==> config.mk <==
export PLATFORM = ihp-sg13g2
export DESIGN_NAME = dp_exec_unit
export DESIGN_NICKNAME = d
export VERILOG_FILES = /design/src/rtl/dp_pkg.sv /design/src/rtl/dp_regfile.sv /design/src/rtl/dp_exec_unit.sv
export SDC_FILE = /design/constraint.sdc
export NUM_CORES = 1
export LEC_CHECK = 0
export ABC_AREA = 1
export BUFFER_PORTS_ARGS = -buffer_cell sg13g2_buf_2
export CORE_UTILIZATION = 39
export DETAILED_ROUTE_END_ITERATION = 10
export GPL_ROUTABILITY_DRIVEN = 0
export GPL_TIMING_DRIVEN = 0
export SLEW_MARGIN = 20
export SYNTH_ARGS = -nofsm -noshare
export SYNTH_HDL_FRONTEND = slang
export SYNTH_SLANG_ARGS = --single-unit
==> constraint.sdc <==
create_clock -name clk -period 2.9 [get_ports clk]
set_input_delay 0.29 -clock clk [delete_from_list [all_inputs] [get_ports clk]]
set_output_delay 0.29 -clock clk [all_outputs]
set_load 0.01 [all_outputs]
==> src/rtl/dp_pkg.sv <==
// rtl/dp_pkg.sv - shared types and constants for the datapath execution unit
package dp_pkg;

  typedef enum logic [1:0] {
    KIND_ALU  = 2'd0,
    KIND_MOVI = 2'd1,
    KIND_MOVR = 2'd2,
    KIND_CMP  = 2'd3
  } kind_e;

  typedef enum logic [1:0] {
    OP_ADD  = 2'd0,
    OP_SUB  = 2'd1,
    OP_AND  = 2'd2,
    OP_NOTB = 2'd3
  } alu_op_e;

  typedef enum logic [1:0] {
    SH_NONE = 2'd0,
    SH_LSL1 = 2'd1,
    SH_LSR1 = 2'd2,
    SH_ASR1 = 2'd3
  } shift_e;

  typedef enum logic [2:0] {
    ST_IDLE = 3'd0,
    ST_LDB  = 3'd1,
    ST_LDA  = 3'd2,
    ST_EXEC = 3'd3,
    ST_WB   = 3'd4
  } state_e;

  // Bit positions inside the {N, V, Z} status word
  localparam int STATUS_N = 2;
  localparam int STATUS_V = 1;
  localparam int STATUS_Z = 0;

endpackage

==> src/rtl/dp_regfile.sv <==
// rtl/dp_regfile.sv - register file with one write, one operand read and one debug read port
module dp_regfile #(
  parameter int W    = 16,
  parameter int NREG = 8,
  localparam int RA  = $clog2(NREG)
) (
  input  logic          clk,
  input  logic          reset,
  input  logic          we,
  input  logic [RA-1:0] waddr,
  input  logic [W-1:0]  wdata,
  input  logic [RA-1:0] raddr,
  output logic [W-1:0]  rdata,
  input  logic [RA-1:0] dbg_addr,
  output logic [W-1:0]  dbg_data
);

  logic [W-1:0] mem [NREG];

  // Reads are combinational so operand loads see the value held at that edge
  assign rdata    = mem[raddr];
  assign dbg_data = mem[dbg_addr];

  // Write port; reset clears every entry
  always_ff @(posedge clk) begin
    if (reset) begin
      for (int i = 0; i < NREG; i++) begin
        mem[i] <= '0;
      end
    end else if (we) begin
      mem[waddr] <= wdata;
    end
  end

endmodule

==> src/rtl/dp_exec_unit.sv <==
// rtl/dp_exec_unit.sv - multi-cycle load/execute/writeback datapath with flags
module dp_exec_unit
  import dp_pkg::*;
#(
  parameter int W    = 16,
  parameter int NREG = 8,
  localparam int RA  = $clog2(NREG)
) (
  input  logic          clk,
  input  logic          reset,
  input  logic          start,
  input  logic [1:0]    kind,
  input  logic [1:0]    alu_op,
  input  logic [1:0]    shift,
  input  logic [RA-1:0] rd,
  input  logic [RA-1:0] rn,
  input  logic [RA-1:0] rm,
  input  logic [W-1:0]  imm,
  input  logic          set_flags,
  output logic          busy,
  output logic          done,
  output logic [W-1:0]  datapath_out,
  output logic [2:0]    status,
  input  logic [RA-1:0] dbg_addr,
  output logic [W-1:0]  dbg_data
);

  state_e        state;
  kind_e         kind_q;
  alu_op_e       op_q;
  shift_e        shift_q;
  logic [RA-1:0] rd_q, rn_q, rm_q;
  logic [W-1:0]  imm_q;
  logic          sf_q;
  logic [W-1:0]  a_q, b_q, c_q;
  logic [2:0]    status_q;

  logic [RA-1:0] rf_raddr;
  logic [W-1:0]  rf_rdata;
  logic          rf_we;
  logic [W-1:0]  rf_wdata;

  logic [W-1:0]  b_sh, a_eff, sum, diff, result;
  alu_op_e       op_eff;
  logic          ovf;

  assign busy         = (state != ST_IDLE);
  assign done         = (state == ST_WB);
  assign datapath_out = c_q;
  assign status       = status_q;

  // B comes from rm in LDB, A from rn in LDA
  assign rf_raddr = (state == ST_LDB) ? rm_q : rn_q;
  assign rf_we    = (state == ST_WB) && (kind_q != KIND_CMP);
  assign rf_wdata = (kind_q == KIND_MOVI) ? imm_q : c_q;

  // MOVR is executed as 0 + sh(B)
  assign a_eff  = (kind_q == KIND_MOVR) ? '0 : a_q;
  assign op_eff = (kind_q == KIND_MOVR) ? OP_ADD : op_q;
  assign sum    = a_eff + b_sh;
  assign diff   = a_eff - b_sh;

  // Barrel-free single-bit shifter on the B operand
  always_comb begin
    b_sh = b_q;
    case (shift_q)
      SH_LSL1: b_sh = {b_q[W-2:0], 1'b0};
      SH_LSR1: b_sh = {1'b0, b_q[W-1:1]};
      SH_ASR1: b_sh = {b_q[W-1], b_q[W-1:1]};
      default: b_sh = b_q;
    endcase
  end

  // ALU result and signed overflow (only meaningful for ADD/SUB)
  always_comb begin
    result = sum;
    ovf    = 1'b0;
    case (op_eff)
      OP_ADD: begin
        result = sum;
        ovf    = (a_eff[W-1] == b_sh[W-1]) && (sum[W-1] != a_eff[W-1]);
      end
      OP_SUB: begin
        result = diff;
        ovf    = (a_eff[W-1] != b_sh[W-1]) && (diff[W-1] != a_eff[W-1]);
      end
      OP_AND:  result = a_eff & b_sh;
      OP_NOTB: result = ~b_sh;
      default: result = sum;
    endcase
  end

  // Sequencer, operand capture and datapath registers
  always_ff @(posedge clk) begin
    if (reset) begin
      state    <= ST_IDLE;
      kind_q   <= KIND_ALU;
      op_q     <= OP_ADD;
      shift_q  <= SH_NONE;
      rd_q     <= '0;
      rn_q     <= '0;
      rm_q     <= '0;
      imm_q    <= '0;
      sf_q     <= 1'b0;
      a_q      <= '0;
      b_q      <= '0;
      c_q      <= '0;
      status_q <= '0;
    end else begin
      case (state)
        ST_IDLE: begin
          if (start) begin
            kind_q  <= kind_e'(kind);
            op_q    <= alu_op_e'(alu_op);
            shift_q <= shift_e'(shift);
            rd_q    <= rd;
            rn_q    <= rn;
            rm_q    <= rm;
            imm_q   <= imm;
            sf_q    <= set_flags;
            state   <= (kind_e'(kind) == KIND_MOVI) ? ST_WB : ST_LDB;
          end
        end
        ST_LDB: begin
          b_q   <= rf_rdata;
          state <= (kind_q == KIND_MOVR) ? ST_EXEC : ST_LDA;
        end
        ST_LDA: begin
          a_q   <= rf_rdata;
          state <= ST_EXEC;
        end
        ST_EXEC: begin
          c_q <= result;
          if (sf_q) begin
            status_q[STATUS_N] <= result[W-1];
            status_q[STATUS_V] <= ovf;
            status_q[STATUS_Z] <= (result == '0);
          end
          state <= ST_WB;
        end
        ST_WB: begin
          if (kind_q == KIND_MOVI) c_q <= imm_q;
          state <= ST_IDLE;
        end
        default: state <= ST_IDLE;
      endcase
    end
  end

  dp_regfile #(.W(W), .NREG(NREG)) u_regfile (
    .clk      (clk),
    .reset    (reset),
    .we       (rf_we),
    .waddr    (rd_q),
    .wdata    (rf_wdata),
    .raddr    (rf_raddr),
    .rdata    (rf_rdata),
    .dbg_addr (dbg_addr),
    .dbg_data (dbg_data)
  );

endmodule

==> impl_metrics.csv, run 1 <==
group,metric,value,unit
clock_tree,clk_pin_slew_worst_paths,0.03,ns
routing,wl_per_cell,30.6,um
grt,antenna_found_initial,0,
worst_setup_path,r2r-start,"shift_q[1]",
clock_tree,root_buffer,"buf_8",
layout,areaGrowthSynthToFinish,19.2,%
timing,whs,0.190,ns
worst_setup_path,crit_family,"simple AND/OR/NAND/NOR gates",
power,cellLeakagePower,2050,nW
worst_setup_path,crit_path_max_incr_delay,0.18,ns
die,nWellTaps,0,
layout,antenna_cells,0,
die,die_h,280,um
die,die_width,280,um
power,p_sw,2.18,mW
layout,regArea,10500,sq um
synth,seq_area_frac_synth,44.8,%
worst_setup_path,end_kind,"flop",
min_path,min_to,"state[1]",
power,p_clk_share,28.9,%
worst_setup_path,startpoint,"shift_q[1]",
grt,grt_pass1_wl,100000,um
synth,ys_ff_latch,214,
die,die_area,78400,sq um
clock_tree,clk_latency,0.31,ns
clock_tree,numClockSinks,214,
routing,viasPerCell,6.17,
timing,fmax,376,MHz
die,start_util,39.6,%
timing,fin_crit_sh,91.7,%
flow_run,max_cap_violations,0,
synth,synth_area_per_cell,13.1,sq um
timing,skew,0.00946,ns
die,rows,64,
layout,layout_common_cells,"320 x o21ai_1, 310 x nand2_1, 254 x a21oi_1",
routing,metal2_length,30100,um
timing,fin_crit,2.66,ns
routing,first_pass_iters,5,
routing,dr_wl_metal3,33300,um
power,p_per_area,300,nW/um^2
worst_setup_path,crit_required,3.07,ns
clock_tree,cts_made_buffers,32,
power,p_total,8.36,mW
grt,grt_max_degree,11,
worst_setup_path,worstPathMaxFanout,8,
timing,hold_viol,0,
power,seqPwrFrac,50.5,%
min_path,holdPathStages,2,
clock_tree,cts_tree,"built",
outcome,status,"finished clean",
routing,drt-initial-drc-count,1234,
clock_tree,cts_max_path_buffers,3,
die,core,59100,sq um
worst_setup_path,crit_slowest_cell,"dfrbpq_1",
routing,wl,68300,um
timing,tightest_slew,0.560,ns
grt,grt_pass1_vias,13600,
worst_setup_path,cp_common_cell,"nand2_2",
layout,drive_gt1_share,8.07,%
routing,routed-wl-metal4,3740,um
layout,postLayoutCellArea,27900,sq um
worst_setup_path,path_class,"flop to flop",
grt,grt_usage,11.3,%
worst_setup_path,crit_arrival,2.83,ns
synth,syn_area,23400,sq um
power,intPower,6.18,mW
timing,drv_fanout,0,
power,comb_power_share,20.5,%
worst_setup_path,ff2ff_path_depth,30,
routing,vias,13800,
timing,max-slew-margin-rel,77.7,%
layout,fillers,3684,
placed_design,place_inst,2192,
timing,finalMaxSlewViolations,0,
layout,instances_no_fill,2230,
worst_setup_path,r2r_end,"datapath_out[15]",
synth,yosysUniqueCellTypes,31,
power,switching_share,26.1,%
grt,grt-ovfl-total,0,
routing,drc,0,
synth,synth_warnings,1,
min_path,min_path_type,"input port to flop",
placed_design,post-dp-hpwl,57200,um
synth,synthCells,1791,
timing,setup_violations,0,
layout,final_common_cell,"o21ai_1",
placed_design,portBuffers,70,
layout,layout.nets,2268,
min_path,hp-start,"reset",
clock_tree,ctsHtreeMaxLevel,2,
layout,multi_input_area,10600,sq um
power,irDropWorstVdd,15700,uV
worst_setup_path,ff2ff_setup_slack,0.24,ns
worst_setup_path,startpoint_type,"flop",
placed_design,post_dp_cell_area,26400,sq um
worst_setup_path,crit_buf_inv,4,
routing,antenna_left,0,
die,io_pins,75,
-- through the flow --
stage,utilization (%),setup TNS (ns),setup WS (ns)
2_1_floorplan,-,0,0.809
3_3_place_gp,43.3,0,0.396
3_5_place_dp,44.7,0,0.149
4_1_cts,47.1,0,0.125
5_1_grt,47.2,-0.0291,-0.0291
6_report,47.2,0,0.242
-- Yosys cell counts (all sizes together) --
master / instances / area (sq um)
xnor2: 2 / 29.0
nor2: 66 / 504
and2: 4 / 36.3
a221oi: 7 / 102
a22oi: 65 / 705
xor2: 2 / 29.0
and3: 4 / 50.8
nand2: 355 / 2740
tiehi: 1 / 7.26
o21ai: 320 / 2900
dfrbpq: 214 / 10500
nand2b: 12 / 114
nor3: 12 / 116
nor2b: 24 / 236
inv: 242 / 1330
buf: 126 / 973
nand3: 79 / 717
a21oi: 255 / 2320
a21o: 1 / 12.7
-- final cells by class --
cell class	instances	area share [%]
timing repair buffer	192	5.48
inverter	242	4.77
clock buffer	33	4.98
clock inverter	1	0.0260
multi-input combinational	1208	38.1
sequential	214	37.6
tie	214	5.57
buffer	126	3.49
-- worst max path at each step --
stage                             endpoint  cells after the start  slack (ns)
final                     datapath_out[15]                     30        0.24
after global routing             status[0]                     26       -0.03
after CTS                        status[0]                     27        0.13
after detailed placement         status[0]                     27        0.15
after global placement           status[0]                     26        0.40
after floorplan                  status[0]                     31        0.81
-- routing by layer --
metal,vias up,GRT usage [%],part of all wire [%]
Metal2,6294,24.3,44
Metal5,-,0.603,1.7
Metal1,6766,-,-
Metal3,645,20.1,49
Metal4,58,0.225,5.5
-- repair_timing --
| action | CTS | global route |
|---|---|---|
| setup buffers | 0 | 3 |
| resized for setup | 0 | 5 |
| setup endpoints to repair | 0 | 3 |
| hold buffers | 0 | 0 |
-- flip-flops by register name (all words and copies together), names as in the netlist --
| name | flops |
|---|---|
| u_regfile.mem | 128 |
| a_q | 16 |
| b_q | 16 |
| datapath_out | 16 |
| imm_q | 16 |
| rd_q | 3 |
| rm_q | 3 |
| rn_q | 3 |
| state | 3 |
| status | 3 |
| kind_q | 2 |
| op_q | 2 |
| shift_q | 2 |
| sf_q | 1 |
-- logic make-up after synthesis --
group	share of synthesized area [%]
AOI/OAI and AO/OA	25.8
and+or+nand+nor	19.3
buffers and inverters	9.84
DFF	44.8
xor gates and xnor gates	0.248
other	0.0310
-- power by group through the flow --
stage | Combinational, mW | Clock [mW] | Sequential, mW
finish | 1.72 | 2.42 | 4.23
global placement | 1.48 | 0 | 4.26
CTS | 1.65 | 2.43 | 4.22
global route | 1.86 | 2.55 | 4.23
detailed placement | 1.65 | 0 | 4.26
floorplan | 1.04 | 0 | 4.24
Power figures use the tool's default switching activity.
==> run 2: changes to the inputs <==
CTS_CLUSTER_SIZE = 8   (was unset)
RECOVER_POWER = 100   (was unset)
clock period = 2.6 ns   (was 2.9 ns; I/O delays follow)
==> run 2 against run 1 <==
Net effect:
- utilization is 0.32 points higher
- non-clock buffer count is 19 higher
- cell area is 0.68% higher
- sequential power is 11% higher
- die area stayed put
- sequential share of layout area is 0.25 points lower
- clock skew is 0.0015 ns lower
- via count is 0.54% higher
- critical path type unchanged
==> impl_metrics.csv, run 2 (same netlist as run 1, synthesis figures left out) <==
group,metric,value,unit
placed_design,portBuffers,70,
worst_setup_path,startpoint_type,"flop",
die,start_util,39.6,%
die,nWellTaps,0,
clock_tree,ctsHtreeMaxLevel,2,
routing,drc,0,
clock_tree,cts_tree,"built",
clock_tree,cts_made_buffers,32,
routing,wl_per_cell,30.5,um
timing,tightest_slew,0.540,ns
clock_tree,clk_pin_slew_worst_paths,0.03,ns
worst_setup_path,crit_path_max_incr_delay,0.19,ns
timing,drv_fanout,0,
grt,grt_usage,11.3,%
grt,grt-ovfl-total,0,
min_path,hp-start,"reset",
worst_setup_path,ff2ff_path_depth,30,
placed_design,place_inst,2192,
die,rows,64,
placed_design,post_dp_cell_area,26400,sq um
min_path,min_to,"datapath_out[15]",
grt,grt_pass1_vias,13600,
layout,layout_common_cells,"320 x o21ai_1, 307 x nand2_1, 273 x buf_1",
timing,tns,0,ns
routing,drt-initial-drc-count,1169,
min_path,min_path_type,"input port to flop",
timing,max-slew-margin-rel,78.5,%
timing,fmax,388,MHz
routing,wl,68700,um
routing,antenna_left,0,
layout,layout.nets,2287,
power,p_per_area,334,nW/um^2
min_path,holdPathStages,2,
layout,drive_gt1_share,7.78,%
routing,viasPerCell,6.15,
worst_setup_path,worstPathMaxFanout,6,
worst_setup_path,r2r_end,"status[0]",
timing,hold_viol,0,
placed_design,dp_slack,-0.151,ns
routing,first_pass_iters,5,
grt,antenna_found_initial,0,
timing,fin_crit,2.58,ns
layout,areaGrowthSynthToFinish,20.0,%
die,die_width,280,um
worst_setup_path,end_kind,"flop",
worst_setup_path,crit_slowest_cell,"dfrbpq_1",
layout,fillers,3677,
clock_tree,root_buffer,"buf_8",
power,cellLeakagePower,2040,nW
power,irDropWorstVdd,17500,uV
placed_design,post-dp-hpwl,57200,um
clock_tree,cts_max_path_buffers,3,
die,die_area,78400,sq um
timing,setup_ws,0.0211,ns
timing,setup_violations,0,
worst_setup_path,r2r-start,"shift_q[1]",
worst_setup_path,cp_common_cell,"nand2_2",
clock_tree,numClockSinks,214,
layout,instances_no_fill,2249,
layout,largest_reg_flops,128,
clock_tree,clk_latency,0.31,ns
routing,vias,13800,
grt,grt_pass1_wl,100000,um
timing,fin_crit_sh,99.2,%
flow_run,max_cap_violations,0,
timing,finalMaxSlewViolations,0,
timing,rsz0062_at_grt,"yes",
clock_tree,cts.hold.buffers_added,0,
worst_setup_path,crit_arrival,2.77,ns
timing,skew,0.00800,ns
worst_setup_path,path_class,"flop to flop",
timing,whs,0.160,ns
grt,grt_max_degree,11,
layout,antenna_cells,0,
outcome,status,"finished clean",
layout,regMostFlops,"u_regfile.mem",
die,io_pins,75,
worst_setup_path,crit_required,2.79,ns
layout,postLayoutCellArea,28100,sq um
layout,final_common_cell,"o21ai_1",
worst_setup_path,ff2ff_setup_slack,0.02,ns
die,die_h,280,um
die,core,59100,sq um
run 2: layout make-up:
type	instances	area (sq um)	share of cell area, %
flip-flops and latches	214	10500	37.3
multi-input cells	1208	10700	38.0
repair buffers	211	1680	5.99
clock inverters	1	7.26	0.0258
inverters	242	1330	4.74
plain buffers	126	973	3.46
clock buffers	33	1390	4.94
tie cells	214	1550	5.53
run 2: repair_timing:
item                                    4_1_cts  5_1_grt
setup buffers                                 2       20
gates resized for setup                       4       22
endpoints found under the hold margin         0        0
endpoints found under the setup margin        3       22
pin swaps                                     3       13
run 2: per-stage QoR:
step                utilization, %  power, mW
finish                        47.5       9.37
CTS                           47.2       9.27
global route                  47.5       9.67
global placement              43.3       6.40
detailed placement            44.7       6.59
floorplan                        -       5.89
run 2: worst max-delay path, delay by kind of cell (launching register included):
| kind | cells | cell delay [ns] |
|---|---|---|
| xor gates and xnor gates | 1 | 0.17 |
| buffers and inverters | 5 | 0.40 |
| and+or+nand+nor | 24 | 1.71 |
| DFF | 1 | 0.19 |
run 2: power by group:
group / internal (mW) / switching, mW / total (mW)
Clock: 1.70 / 1.00 / 2.70
Combinational: 0.574 / 1.38 / 1.96
Sequential: 4.65 / 0.0658 / 4.71
Total: 6.92 / 2.45 / 9.37
run 2: worst max path at each step:
stage	start	endpoint	depth (start not counted)
floorplan	shift_q[1]	status[0]	31
CTS	shift_q[1]	status[0]	26
global route	shift_q[1]	status[0]	32
finish	shift_q[1]	status[0]	30
global placement	shift_q[1]	status[0]	26
detailed placement	shift_q[1]	status[0]	27
run 2: layer usage:
metal   vias to the layer above  track usage [%]  routed length (um)
Metal5                        -            0.603                1200
Metal4                       61            0.208                3790
Metal3                      650             20.1               33400
Metal2                     6319             24.4               30300
Metal1                     6808                -                   -
==> run 3: changes to the inputs <==
CORE_MARGIN = 25   (was unset)
SETUP_SLACK_MARGIN = 0.3   (was unset)
==> run 3 against run 2 <==
Net effect:
- maximum frequency is 0.25% higher
- first-iteration DRC count is 22% lower
- via count is 1.2% higher
- hold slack gained 0.00081 ns
- cell count is 1.2% higher
- non-clock buffer count rose by 26
- critical path type unchanged
- critical endpoint unchanged
==> impl_metrics.csv, run 3 (same netlist as run 1, synthesis figures left out) <==
group,metric,value,unit
grt,grt_util_metal2,22.4,%
placed_design,place_inst,2193,
layout,regMostFlops,"u_regfile.mem",
worst_setup_path,crit_required,2.79,ns
clock_tree,numClockSinks,214,
worst_setup_path,ff2ff_path_depth,28,
timing,fin_crit_sh,98.9,%
die,die_h,295,um
timing,setup_violations,0,
power,cellLeakagePower,2020,nW
power,p_clk_share,28.5,%
grt,grt_usage,10.3,%
timing,tightest_slew,0.500,ns
power,intPower,6.97,mW
layout,fillers,3649,
clock_tree,cts_made_buffers,32,
worst_setup_path,end_kind,"flop",
grt,grtUsagemetal3,18.3,%
timing,skew,0.0145,ns
die,nWellTaps,0,
layout,postLayoutCellArea,28400,sq um
power,seqPwrFrac,49.9,%
worst_setup_path,crit_slowest_cell,"o21ai_1",
routing,antenna_left,0,
die,start_util,39.6,%
timing,drv_fanout,0,
grt,grt_pass1_vias,13900,
die,core,59100,sq um
timing,rsz0062_at_grt,"yes",
layout,largest_reg_flops,128,
routing,wl,69300,um
layout,layout_common_cells,"320 x o21ai_1, 296 x nand2_1, 289 x buf_1",
flow_run,max_cap_violations,0,
clock_tree,cts_tree,"built",
worst_setup_path,startpoint,"shift_q[1]",
worst_setup_path,crit_arrival,2.77,ns
grt,grt-ovfl-total,0,
outcome,status,"finished clean",
grt,grt_max_degree,9,
die,rows,64,
power,comb_power_share,21.7,%
grt,antenna_found_initial,0,
min_path,min_path_type,"input port to flop",
layout,layout.nets,2313,
timing,fmax,389,MHz
layout,final_core_util,48.1,%
placed_design,post-dp-hpwl,57600,um
worst_setup_path,r2r-start,"shift_q[1]",
die,die_area,87000,sq um
power,switching_share,26.2,%
clock_tree,ctsHtreeMaxLevel,2,
timing,finalMaxSlewViolations,0,
placed_design,post_dp_cell_area,26500,sq um
routing,drt-initial-drc-count,916,
routing,viasPerCell,6.15,
timing,max-slew-margin-rel,80.0,%
worst_setup_path,startpoint_type,"flop",
power,p_per_area,333,nW/um^2
clock_tree,root_buffer,"buf_8",
layout,final_common_cell,"o21ai_1",
power,p_sw,2.47,mW
routing,wl_per_cell,30.5,um
clock_tree,clk_latency,0.31,ns
layout,antenna_cells,0,
power,irDropWorstVdd,9000,uV
worst_setup_path,crit_path_max_incr_delay,0.20,ns
min_path,holdPathStages,3,
worst_setup_path,cp_common_cell,"nand2_2",
grt,grt-busiest-layer,"Metal2",
layout,drive_gt1_share,9.10,%
timing,hold_viol,0,
layout,regArea,10500,sq um
placed_design,portBuffers,70,
clock_tree,cts_max_path_buffers,3,
power,p_total,9.45,mW
layout,areaGrowthSynthToFinish,21.4,%
grt,metal4_usage,0.274,%
worst_setup_path,ff2ff_setup_slack,0.03,ns
routing,drc,0,
layout,multi_input_area,10800,sq um
worst_setup_path,worstPathMaxFanout,6,
clock_tree,clk_pin_slew_worst_paths,0.03,ns
timing,fin_crit,2.57,ns
grt,grt_pass1_wl,101000,um
min_path,min_to,"imm_q[1]",
worst_setup_path,r2r_end,"status[0]",
min_path,hp-start,"imm[1]",
die,io_pins,75,
die,die_width,295,um
routing,vias,14000,
worst_setup_path,path_class,"flop to flop",
layout,instances_no_fill,2275,
routing,first_pass_iters,5,
-- run 3: changes by cell type in the layout (fill, tap and decap cells not counted), sizes merged --
cell  change
buf      +26
-- run 3: area by class of cell --
type,count,share of cell area (%)
tie cells,214,5.46
plain buffers,126,3.43
clock inverters,1,0.0255
repair buffers,237,6.74
clock buffers,33,4.88
multi-input cells,1208,37.9
flip-flops and latches,214,36.9
inverters,242,4.70
-- run 3: worst max-delay path by stage --
stage / end / depth (start not counted)
finish: status[0] / 28
global route: status[0] / 32
CTS: status[0] / 23
detailed placement: status[0] / 27
global placement: status[0] / 26
floorplan: status[0] / 31
-- run 3: timing repair --
| action | 4_1_cts | 5_1_grt |
|---|---|---|
| pin swaps | 19 | 24 |
| setup endpoints to repair | 25 | 39 |
| resized for setup | 25 | 34 |
| setup buffers | 29 | 19 |
| hold buffers | 0 | 0 |
-- run 3: routing by layer --
layer   routed length [um]  vias up
Metal5                1240        -
Metal2               30600     6379
Metal3               33500      707
Metal1                   -     6849
Metal4                3940       67
-- run 3: through the flow --
stage                     setup slack (ns)  hold WS [ns]  TNS, ns
final                               0.0277         0.161        0
after CTS                           0.0993         0.126        0
after global routing                -0.142         0.134   -0.472
after floorplan                      0.509         0.267        0
after global placement               0.115         0.281        0
after detailed placement            -0.140         0.281   -0.277
-- run 3: power groups by stage --
stage | combinational [mW] | sequential, mW | clock, mW
2_1_floorplan | 1.17 | 4.73 | 0
3_3_place_gp | 1.65 | 4.75 | 0
3_5_place_dp | 1.84 | 4.75 | 0
4_1_cts | 1.90 | 4.71 | 2.70
5_1_grt | 2.21 | 4.72 | 2.82
6_report | 2.05 | 4.72 | 2.69
-- run 3: worst max-delay path: cells and delay by family, from the launching register on --
kind                   cells  cell delay [ns]
AOI/OAI and AO/OA          5             0.52
and+or+nand+nor           20             1.52
buffers and inverters      3             0.25
DFF                        1             0.18
